### src/rtl/dram_arb_pkg.sv
// Shared types and constants for the two-port DRAM arbiter: FSM encoding,
// port indices and default widths.
package dram_arb_pkg;

    typedef enum logic [2:0] {
        S_IDLE  = 3'd0,
        S_SETUP = 3'd1,
        S_WRITE = 3'd2,
        S_READ  = 3'd3,
        S_RDATA = 3'd4,
        S_ACK   = 3'd5
    } state_t;

    localparam logic PORT0 = 1'b0;
    localparam logic PORT1 = 1'b1;

    localparam int DEF_AW = 8;
    localparam int DEF_DW = 8;
    localparam int SETUP_MAX = 3;

endpackage

### src/rtl/dram_arb_pick.sv
// Grant selection between the CPU port (0) and the loader port (1).
// DRAM_ARB_RR_EN selects round-robin with a last-grant register; otherwise port 0 has fixed priority.
module dram_arb_pick
    import dram_arb_pkg::*;
(
`ifdef DRAM_ARB_RR_EN
    input  logic gclk,
    input  logic rst,
    input  logic take,
`endif
    input  logic req0,
    input  logic req1,
    output logic gnt
);

`ifdef DRAM_ARB_RR_EN
    logic last;

    // Reset to port 1 so the first contention after reset goes to port 0.
    always_ff @(posedge gclk or posedge rst) begin
        if (rst) begin
            last <= PORT1;
        end else if (take) begin
            last <= gnt;
        end
    end

    always_comb begin
        gnt = PORT0;
        if (req1 && (!req0 || last == PORT0)) begin
            gnt = PORT1;
        end
    end
`else
    always_comb begin
        gnt = PORT0;
        if (req1 && !req0) begin
            gnt = PORT1;
        end
    end
`endif

endmodule

### src/rtl/dram_arbiter.sv
// Two-port arbiter in front of a synchronous single-port RAM (1-cycle read latency).
// Arbitration policy is set by DRAM_ARB_RR_EN (round-robin) or fixed port-0 priority when undefined.
module dram_arbiter
    import dram_arb_pkg::*;
#(
    parameter int AW           = DEF_AW,
    parameter int DW           = DEF_DW,
    parameter int SETUP_CYCLES = 1
) (
    input  logic          gclk,
    input  logic          rst,
    input  logic          req0,
    input  logic          we0,
    input  logic [AW-1:0] addr0,
    input  logic [DW-1:0] wdata0,
    output logic          ack0,
    output logic [DW-1:0] rdata0,
    input  logic          req1,
    input  logic          we1,
    input  logic [AW-1:0] addr1,
    input  logic [DW-1:0] wdata1,
    output logic          ack1,
    output logic [DW-1:0] rdata1,
    output logic          wea,
    output logic [AW-1:0] daddr,
    output logic [DW-1:0] ddataout,
    input  logic [DW-1:0] ddatain
);

    localparam logic [1:0] SETUP_LAST = 2'(SETUP_CYCLES - 1);

    state_t        state;
    logic [1:0]    cnt;
    logic          gnt;
    logic          gnt_q;
    logic          any_req;
    logic          hold_we;
    logic [AW-1:0] hold_addr;
    logic [DW-1:0] hold_wdata;
    logic          sel_we;
    logic [AW-1:0] sel_addr;
    logic [DW-1:0] sel_wdata;

    assign any_req = req0 | req1;

`ifdef DRAM_ARB_RR_EN
    logic take;
    assign take = (state == S_IDLE) && any_req;
`endif

    dram_arb_pick u_pick (
`ifdef DRAM_ARB_RR_EN
        .gclk (gclk),
        .rst  (rst),
        .take (take),
`endif
        .req0 (req0),
        .req1 (req1),
        .gnt  (gnt)
    );

    always_comb begin
        sel_we    = we0;
        sel_addr  = addr0;
        sel_wdata = wdata0;
        if (gnt == PORT1) begin
            sel_we    = we1;
            sel_addr  = addr1;
            sel_wdata = wdata1;
        end
    end

    // The RAM address and write data come only from the holding registers,
    // so they cannot move while a transaction is in flight.
    assign daddr    = hold_addr;
    assign ddataout = hold_wdata;

    always_ff @(posedge gclk or posedge rst) begin
        if (rst) begin
            state      <= S_IDLE;
            cnt        <= 2'd0;
            gnt_q      <= PORT0;
            hold_we    <= 1'b0;
            hold_addr  <= '0;
            hold_wdata <= '0;
            wea        <= 1'b0;
            ack0       <= 1'b0;
            ack1       <= 1'b0;
            rdata0     <= '0;
            rdata1     <= '0;
        end else begin
            wea  <= 1'b0;
            ack0 <= 1'b0;
            ack1 <= 1'b0;
            case (state)
                S_IDLE: begin
                    if (any_req) begin
                        gnt_q      <= gnt;
                        hold_we    <= sel_we;
                        hold_addr  <= sel_addr;
                        hold_wdata <= sel_wdata;
                        cnt        <= 2'd0;
                        state      <= sel_we ? S_SETUP : S_READ;
                    end
                end
                S_SETUP: begin
                    if (cnt == SETUP_LAST) begin
                        wea   <= hold_we;
                        state <= S_WRITE;
                    end else begin
                        cnt <= cnt + 2'd1;
                    end
                end
                S_WRITE: begin
                    ack0  <= (gnt_q == PORT0);
                    ack1  <= (gnt_q == PORT1);
                    state <= S_ACK;
                end
                S_READ: begin
                    state <= S_RDATA;
                end
                S_RDATA: begin
                    if (gnt_q == PORT1) begin
                        rdata1 <= ddatain;
                    end else begin
                        rdata0 <= ddatain;
                    end
                    ack0  <= (gnt_q == PORT0);
                    ack1  <= (gnt_q == PORT1);
                    state <= S_ACK;
                end
                S_ACK: begin
                    state <= S_IDLE;
                end
                default: begin
                    state <= S_IDLE;
                end
            endcase
        end
    end

endmodule

### config.mk
export PLATFORM = asap7
export DESIGN_NAME = dram_arbiter
export DESIGN_NICKNAME = d
export VERILOG_FILES = /design/src/rtl/dram_arb_pkg.sv /design/src/rtl/dram_arb_pick.sv /design/src/rtl/dram_arbiter.sv
export SDC_FILE = /design/constraint.sdc
export NUM_CORES = 1
export LEC_CHECK = 0
export BUFFER_PORTS_ARGS = -buffer_cell BUFx4_ASAP7_75t_R
export CELL_PAD_IN_SITES_DETAIL_PLACEMENT = 1
export CELL_PAD_IN_SITES_GLOBAL_PLACEMENT = 1
export CORE_MARGIN = 1.2
export CORE_UTILIZATION = 36
export CORNER = BC
export CTS_CLUSTER_DIAMETER = 50
export DETAILED_ROUTE_END_ITERATION = 8
export PLACE_DENSITY_LB_ADDON = 0.05
export SYNTH_ARGS = -nofsm -noshare
export SYNTH_HDL_FRONTEND = slang
export SYNTH_SLANG_ARGS = --single-unit
### constraint.sdc
# times in ps, capacitances in fF
create_clock -name gclk -period 180 [get_ports gclk]
set_clock_uncertainty 20 [all_clocks]
set_input_delay 0 -clock gclk [delete_from_list [all_inputs] [get_ports gclk]]
set_output_delay 0 -clock gclk [all_outputs]
set_load 3 [all_outputs]
==> results of run 1 <==
layer usage:
metal,wire [um],vias to the layer above
M7,0,-
M6,0,0
M5,37,0
M4,91,39
M3,489,161
M2,337,1643
M1,-,1184
state kept, by name (all words and copies together) (netlist names):
register	count
daddr	8
ack1	1
rdata1	8
ddataout	8
cnt	2
wea	1
state	3
ack0	1
gnt_q	1
hold_we	1
rdata0	8
cell families after synthesis:
kind of cell	Yosys count
AOI/OAI and AO/OA	76
buffers and inverters	61
and+or+nand+nor	53
DFF	42
xor gates and xnor gates	1
other	1
worst max-delay path: stages, from the launching register on:
cell and delay, ps:
DFFASRHQNx1 62, NAND2x2 12, OR3x1 27, BUFx6f 20
NAND2x2 9, OA21x2 17
per-stage QoR:
step           util (%)  hold slack (ps)
3_3_place_gp       50.2             2.50
2_1_floorplan         -            -15.1
5_1_grt            61.6             1.17
3_5_place_dp       50.2             2.60
4_1_cts            60.2            -9.71
6_report           61.6             2.12
power groups by stage:
| stage | registers (mW) | logic, mW | clock network [mW] |
|---|---|---|---|
| 2_1_floorplan | 0.687 | 0.884 | 0 |
| 3_3_place_gp | 0.710 | 1.18 | 0 |
| 3_5_place_dp | 0.712 | 1.19 | 0 |
| 4_1_cts | 0.699 | 1.28 | 0.223 |
| 5_1_grt | 0.716 | 1.38 | 0.234 |
| 6_report | 0.705 | 1.32 | 0.222 |
timing repair:
item	CTS	global route
pin swaps	4	6
resized for setup	0	7
setup buffers	5	1
hold buffers	101	8
hold endpoints to repair	79	8
gates cloned	1	2
endpoints found under the setup margin	4	32
cells in the mapped netlist:
cell / number
AND3x1: 22
AND3x4: 1
AND4x1: 1
AO21x1: 37
AO32x1: 1
AOI211x1: 1
BUFx12f: 2
BUFx2: 6
BUFx3: 2
BUFx4f: 1
BUFx6f: 7
DFFASRHQNx1: 42
INVx1: 43
NAND2x1: 19
NAND2x2: 2
NOR2x1: 2
OA21x2: 36
OAI21x1: 1
OR2x2: 1
OR2x4: 2
OR3x1: 2
OR3x2: 1
TIEHIx1: 1
XOR2x2: 1
worst paths after layout:
check	endpoint	from
max in group asynchronous	hold_we	rst
min reg2reg	wea	hold_we
min	rdata0[7]	rst
min in group gclk	ddataout[3]	wdata1[3]
max reg2reg	rdata0[7]	state[1]
max	rdata0[7]	state[1]
area by class of cell:
class / count / area (um^2) / share of cell area, %
repair buffers: 210 / 18.3 / 34.2
flip-flops and latches: 42 / 15.9 / 29.8
multi-input cells: 130 / 12.7 / 23.7
well taps: 68 / 1.98 / 3.71
inverters: 43 / 1.88 / 3.52
tie cells: 42 / 1.84 / 3.44
clock buffers: 8 / 0.846 / 1.58
==> impl_metrics.yaml, run 1 <==
synth:
  synth_comb_area_leader: "compound AO/OA/AOI/OAI gates"
  synth.avg_cell_area_um2: 0.139
  ys_top_cells_by_area: "DFFASRHQNx1 (49%), OA21x2 (11%), AO21x1 (9.9%), AND3x1 (5.9%), INVx1 (5.8%)"
  syn_area_um2: 32.6
  synthCells: 234
  yosysTopAreaCell: "DFFASRHQNx1"
  ys_types: 24
  synth-compound-area-share_pct: 22.5
  yosys.area_share.simple_pct: 15.2
  synth-seq-cells: 42
  synth_top_cell_area_share_pct: 48.9
  synth-adder-area-share_pct: 0
  synth.yosys.seq_area_share_pct: 48.9
  yosysWarnings: 1
  synth_xor_area_share_pct: 0.493
worst_setup_path:
  r2r_cells: 5
  startpoint_type: "flip-flop"
  crit_arrival_ps: 190
  worstPathMaxFanout: 8
  reg2reg_slack_ps: -2
  critPathKind: "reg -> reg"
  worstSetupEndpointType: "flip-flop"
  cp.required_ps: 188
global_route:
  grt_pass1_wl_mm: 1.48
  grt_use_m2_pct: 16.5
  grt_start_max_net_pins: 43
  grtUsageTotal_pct: 8.30
  grt.m4_usage_pct: 3.45
  gr-total-overflow: 0
  m3_usage_pct: 17.7
  grt_pass1_vias: 3084
  busiest_layer: "M3"
pwr:
  p_seq_share_pct: 31.4
  powerDensity_nw_per_um2: 42100
  sw_frac_of_total_pct: 34.7
  leakage_nw: 28.8
  p_switching_mw: 0.780
  power_mw: 2.25
  pwr-share-comb_pct: 58.8
  irDropWorstVdd_uv: 10000
  clkPwrFrac_pct: 9.9
  intPower_mw: 1.47
place:
  routabilityCongestion: 0.542
  dpl.cell_count: 417
  dp_hpwl_um: 541
  place_area_um2: 43.5
  io_buffers: 80
  place_worst_setup_slack_ps: 2.76
drt:
  routed_wl_um: 956
  firstDrtPassIters: 2
  drc: 0
  ant_nets: 0
  dr_total_vias: 3027
  viasPerCell: 5.57
  wire_per_inst_um: 1.76
  drt_iter0_drc: 62
sta:
  setup_tns_ps: -8.34
  final.min_clock_period_ps: 182
  timing.fmax_mhz: 5490
  slew_viol_final: 0
  period_share_pct: 101
  setup_viol: 7
  hold_viol: 0
  setup_slack_ps: -2.18
  slew_headroom_pct: 67.7
  grt_setup_unrepaired: "true"
  worst_pin_slew_ps: 103
finish:
  drive_gt1_share_pct: 56.0
  final_cell_area_um2: 53.4
  insertedDiodeCount: 0
  layout_commonest_cell: "BUFx2"
  layout.cells.most_common_list: "BUFx2 (117), BUFx4 (80), INVx1 (43)"
  fin_cells: 543
  fin_nets: 520
  synthToLayoutAreaGrowth_pct: 64.0
  fill_cells: 708
run_status:
  violations: "negative setup slack"
  status: "finished with violations"
clock_tree:
  clockBufferDepth: 2
  htree_levels: 2
  root_buffer: "BUFx2"
  cts.sinks: 42
  clk_latency_ps: 40
  cts_made_buffers: 5
  clk_pin_slew_worst_paths_ps: 29
  tritoncts: "built"
floorplan:
  dieArea_um2: 142
  die_w_um: 11.9
  num_io_pins: 81
  initial_utilization_pct: 37.5
  fp.dieH_um: 11.9
  rows: 34
  core_area_um2: 86.8
min_path:
  hold_path_class: "in -> async"
job:
  cap_violations: 0
(Power assumes the default switching activity.)
==> run 2: changes to the inputs <==
--- a/config.mk
+++ b/config.mk
@@ -5,15 +5,17 @@
 export SDC_FILE = /design/constraint.sdc
 export NUM_CORES = 1
 export LEC_CHECK = 0
+export ABC_AREA = 1
 export BUFFER_PORTS_ARGS = -buffer_cell BUFx4_ASAP7_75t_R
 export CELL_PAD_IN_SITES_DETAIL_PLACEMENT = 1
 export CELL_PAD_IN_SITES_GLOBAL_PLACEMENT = 1
 export CORE_MARGIN = 1.2
-export CORE_UTILIZATION = 36
+export CORE_UTILIZATION = 37
 export CORNER = BC
 export CTS_CLUSTER_DIAMETER = 50
 export DETAILED_ROUTE_END_ITERATION = 8
 export PLACE_DENSITY_LB_ADDON = 0.05
+export SLEW_MARGIN = 30
 export SYNTH_ARGS = -nofsm -noshare
 export SYNTH_HDL_FRONTEND = slang
 export SYNTH_SLANG_ARGS = --single-unit
==> impl_metrics.yaml, run 2 <==
drt:
  viasPerCell: 5.57
  route.m4.wl_um: 82
  firstDrtPassIters: 4
  ant_nets: 0
  highest_layer: "M5"
  dr_total_vias: 3366
  routed_wl_mm: 1.13
  drc: 0
  wl_m2_um: 344
  wl_m3_um: 642
  wire_per_inst_um: 1.87
  drt_iter0_drc: 56
pwr:
  leakage_nw: 29.4
  power_mw: 2.31
  powerDensity_nw_per_um2: 39400
  irDropWorstVdd_uv: 10700
synth:
  ys_top_cells_by_area: "DFFASRHQNx1 (47%), OAI21x1 (18%), INVx1 (7.0%), NAND2x1 (6.0%), OR4x1 (4.8%)"
  synth-seq-cells: 42
  yosys-top-cells-count: "INVx1 (54), OAI21x1 (51), DFFASRHQNx1 (42), NAND2x1 (23), AO21x1 (18)"
  ys_types: 21
  synth.avg_cell_area_um2: 0.137
  synthFlopType: "DFFASRHQNx1"
  synthMostInstantiatedCell: "INVx1"
  synth_top_cell_area_share_pct: 47.1
  yosysWarnings: 1
  synth.yosys.seq_area_share_pct: 47.1
  syn_area_um2: 33.8
  synthCells: 247
  async_reset_ff_share_pct: 100
  yosysTopAreaCell: "DFFASRHQNx1"
global_route:
  grt_start_max_net_pins: 43
  grtUsageTotal_pct: 7.99
  gr-total-overflow: 0
  grt_pass1_wl_mm: 1.45
  grt_pass1_vias: 3109
finish:
  drive_gt1_share_pct: 50.4
  insertedDiodeCount: 0
  multi_input_area_um2: 14.3
  layout.cells.most_common_list: "BUFx2 (151), BUFx4 (80), INVx1 (54)"
  fill_cells: 763
  synthToLayoutAreaGrowth_pct: 73.4
  final_cell_area_um2: 58.6
  seqCellArea_um2: 15.9
  fin_nets: 581
  layout_commonest_cell: "BUFx2"
worst_setup_path:
  critPathKind: "reg -> reg"
  worstReg2RegStart: "state[0]"
  crit_arrival_ps: 185
  startpoint_type: "flip-flop"
  worstPathMaxFanout: 7
  reg2reg_slack_ps: 0.9
  cp.required_ps: 186
  worstSetupEndpointType: "flip-flop"
  critPathCapture: "ddataout[6]"
  r2r_end: "ddataout[6]"
  r2r_cells: 6
  crit_start: "state[0]"
clock_tree:
  cts_made_buffers: 5
  clk_pin_slew_worst_paths_ps: 29
  htree_levels: 2
  clk_latency_ps: 40
  clockBufferDepth: 2
  root_buffer: "BUFx2"
  cts.sinks: 42
  tritoncts: "built"
floorplan:
  initial_utilization_pct: 38.7
  fp.dieH_um: 12.0
  num_io_pins: 81
  rows: 34
  die_w_um: 12.0
  dieArea_um2: 143
  core_area_um2: 87.2
sta:
  hold_viol: 0
  worst_pin_slew_ps: 102
  setup_slack_ps: 0.925
  slew_headroom_pct: 68.2
  setup_viol: 0
  timing.fmax_mhz: 5580
  grt_setup_unrepaired: "true"
  period_share_pct: 99.5
  slew_viol_final: 0
  final.min_clock_period_ps: 179
job:
  cap_violations: 0
run_status:
  status: "completed"
place:
  io_buffers: 80
  place_area_um2: 46.0
  place_worst_setup_slack_ps: 6.75
  routabilityCongestion: 0.519
  dp_hpwl_um: 593
min_path:
  hold_path_class: "in -> reg"
run 2: cell types whose count changed after synthesis, moves of 11 or more:
cell / previous run / this run
AO21x1: 37 / 18
OA21x2: 36 / 2
INVx1: 43 / 54
OAI21x1: 1 / 51
OR4x1: 0 / 16
AND3x1: 22 / 1
run 2: area by class of cell:
cell class	instances	share of cell area, %
inverters	54	4.03
tie cells	42	3.14
well taps	68	3.38
clock buffers	8	1.52
repair buffers	253	36.4
multi-input cells	137	24.4
flip-flops and latches	42	27.2
run 2: per-stage QoR:
step	utilization, %	hold slack [ps]	TNS, ps	cells
final	67.1	2.39	0	604
after global routing	67.1	1.79	-35.1	604
after CTS	62.1	-24.0	0	547
after detailed placement	52.7	1.87	0	438
after global placement	52.7	1.55	0	438
after floorplan	-	-16.7	-199	288
run 2: timing repair:
action                                  in CTS  in global routing
endpoints found under the setup margin       0                 22
gates resized for setup                      0                  2
hold buffers                               101                 45
hold endpoints to repair                    79                 15
setup buffers                                0                 11
run 2: cell families (layout without fill, tap and decap cells):
group,Yosys count,in the layout,synth area share (%)
compound gates,73,73,23.6
flops,42,42,47.1
other cells,1,42,0.129
simple gates,64,64,18.7
buf+inv,67,315,10.5
run 2: worst max-delay path, stage by stage (launching register included):
cell and delay, ps:
DFFASRHQNx1 53, NAND2x2 20, NOR2x2 13, NAND2x2 15, BUFx3 23, NAND2x1 11, OAI21x1 7
run 2: report_power, final:
| part | total [mW] | switching (mW) | internal, mW | leakage, nW |
|---|---|---|---|---|
| combinational | 1.38 | 0.727 | 0.648 | 23.9 |
| clock | 0.229 | 0.117 | 0.113 | 0.674 |
| sequential | 0.705 | 0.108 | 0.597 | 4.82 |
| total | 2.31 | 0.952 | 1.36 | 29.4 |
run 2: how the worst min path moves through the flow:
stage,startpoint,endpoint,slack [ps],cells past startpoint
floorplan,addr1[0],daddr[0],-17,2
global placement,addr1[4],daddr[4],2,3
detailed placement,addr1[4],daddr[4],2,3
CTS,addr0[3],daddr[3],-24,5
global route,req0,gnt_q,2,6
finish,req0,gnt_q,2,6
run 2: metal layers:
metal  vias up  GRT usage [%]
M6           0              0
M7           -              0
M2        1824           14.8
M4          58           3.06
M5           0           2.63
M3         166           18.2
M1        1318              -
==> run 3: changes to the inputs <==
--- a/config.mk
+++ b/config.mk
@@ -8,9 +8,9 @@
 export ABC_AREA = 1
 export BUFFER_PORTS_ARGS = -buffer_cell BUFx4_ASAP7_75t_R
 export CELL_PAD_IN_SITES_DETAIL_PLACEMENT = 1
-export CELL_PAD_IN_SITES_GLOBAL_PLACEMENT = 1
+export CELL_PAD_IN_SITES_GLOBAL_PLACEMENT = 2
 export CORE_MARGIN = 1.2
-export CORE_UTILIZATION = 37
+export CORE_UTILIZATION = 30
 export CORNER = BC
 export CTS_CLUSTER_DIAMETER = 50
 export DETAILED_ROUTE_END_ITERATION = 8
==> impl_metrics.yaml, run 3 (synthesis gave the netlist of run 2 again) <==
clock_tree:
  htree_levels: 2
  cts.sinks: 42
  cts_made_buffers: 5
  clk_pin_slew_worst_paths_ps: 29
  clockBufferDepth: 2
  root_buffer: "BUFx2"
  clk_latency_ps: 41
  tritoncts: "built"
worst_setup_path:
  crit_start: "state[2]"
  worstSetupEndpointType: "flip-flop"
  reg2reg_slack_ps: 3
  r2r_cells: 7
  cpMostUsedCell: "BUFx3"
  cp.required_ps: 189
  crit_slowest_cell: "DFFASRHQNx1"
  worstReg2RegStart: "state[2]"
  max_stage_delay_ps: 49
  startpoint_type: "flip-flop"
  worstPathMaxFanout: 8
  critPathKind: "reg -> reg"
  r2r_end: "daddr[7]"
  crit_arrival_ps: 186
  path_cells: "INVx1 -> NOR2x2 -> NAND2x2 -> BUFx6f -> BUFx3 -> BUFx3 -> OAI21x1"
finish:
  fin_nets: 605
  drive_gt1_share_pct: 52.7
  layout_commonest_cell: "BUFx2"
  final_cell_area_um2: 60.7
  layout.cells.most_common_list: "BUFx2 (180), BUFx4 (80), INVx1 (54)"
  fill_cells: 875
  insertedDiodeCount: 0
  synthToLayoutAreaGrowth_pct: 79.7
floorplan:
  core_area_um2: 108
  fp.dieH_um: 13.0
  num_io_pins: 81
  die_w_um: 13.0
  initial_utilization_pct: 31.3
  dieArea_um2: 169
  rows: 38
global_route:
  grt_pass1_vias: 3039
  grt_pass1_wl_mm: 1.41
  gr-total-overflow: 0
  grt_start_max_net_pins: 43
  grtUsageTotal_pct: 6.50
drt:
  viasPerCell: 5.17
  ant_nets: 0
  dr_total_vias: 3287
  drt_iter0_drc: 36
  wire_per_inst_um: 1.58
  drc: 0
  routed_wl_mm: 1.01
  firstDrtPassIters: 3
sta:
  worst_pin_slew_ps: 105
  final.min_clock_period_ps: 177
  hold_viol: 0
  slew_headroom_pct: 67.1
  timing.fmax_mhz: 5640
  period_share_pct: 98.4
  setup_slack_ps: 2.81
  setup_viol: 0
  slew_viol_final: 0
  grt_setup_unrepaired: "true"
pwr:
  irDropWorstVdd_uv: 11500
  leakage_nw: 30.9
  powerDensity_nw_per_um2: 38100
place:
  io_buffers: 80
  place_area_um2: 46.4
  place_worst_setup_slack_ps: 9.63
  dp_hpwl_um: 597
  routabilityCongestion: 0.506
job:
  cap_violations: 0
run_status:
  status: "completed"
min_path:
  holdCritStartpoint: "req0"
  hold_path_end: "gnt_q"
  hold_depth: 6
  hold_path_class: "in -> reg"
-- run 3: changes by cell type in the layout (fill, tap and decap cells not counted), sizes merged --
cell / previous run / this run
INV: 54 / 55
BUF: 261 / 284
-- run 3: how the worst max path moves through the flow --
| stage | slack, ps | end | cells past startpoint |
|---|---|---|---|
| global route | -2 | rdata0[3] | 5 |
| detailed placement | 10 | rdata0[6] | 5 |
| CTS | 3 | daddr[4] | 7 |
| global placement | 11 | rdata0[6] | 5 |
| finish | 3 | daddr[7] | 7 |
| floorplan | -16 | ddataout[0] | 6 |
-- run 3: power breakdown --
part           internal (mW)  switching, mW  leakage (nW)
sequential             0.597          0.106          4.82
combinational          0.663          0.711          25.4
clock                  0.116          0.121         0.723
total                   1.38          0.937          30.9
-- run 3: timing repair --
action,4_1_cts,5_1_grt
hold endpoints to repair,79,22
resized for setup,0,4
setup buffers,0,5
hold buffers,102,75
endpoints found under the setup margin,0,18
-- run 3: area by class of cell --
class | instances | area [um^2] | share of cell area (%)
inverters | 54 | 2.36 | 3.89
clock inverters | 1 | 0.0729 | 0.120
multi-input cells | 137 | 14.3 | 23.6
clock buffers | 7 | 0.831 | 1.37
repair buffers | 277 | 23.1 | 38.1
flip-flops and latches | 42 | 15.9 | 26.2
well taps | 76 | 2.22 | 3.65
tie cells | 42 | 1.84 | 3.03
-- run 3: through the flow --
step	power [mW]	util (%)	hold slack, ps	std cells	setup TNS (ps)
floorplan	1.52	-	-16.7	288	-199
global placement	1.93	43.0	1.76	447	0
detailed placement	1.94	43.0	1.80	447	0
CTS	2.25	50.7	-27.0	557	0
global route	2.41	56.2	1.15	636	-29.3
finish	2.31	56.2	1.04	636	0
-- run 3: routing by layer --
metal	GRT usage (%)	up-vias	wire, um
M1	-	1366	-
M2	13.0	1740	349
M3	13.7	139	543
M4	2.88	42	73
M5	2.06	0	41
M6	0	0	0
M7	0	-	0
-- run 3: worst max-delay path, delay by kind of cell (launching register included) --
kind | cells | cell delay, ps
flip-flops | 1 | 49
buffers and inverters | 4 | 61
AND/OR/NAND/NOR | 2 | 24
AO/OA/AOI/OAI | 1 | 8
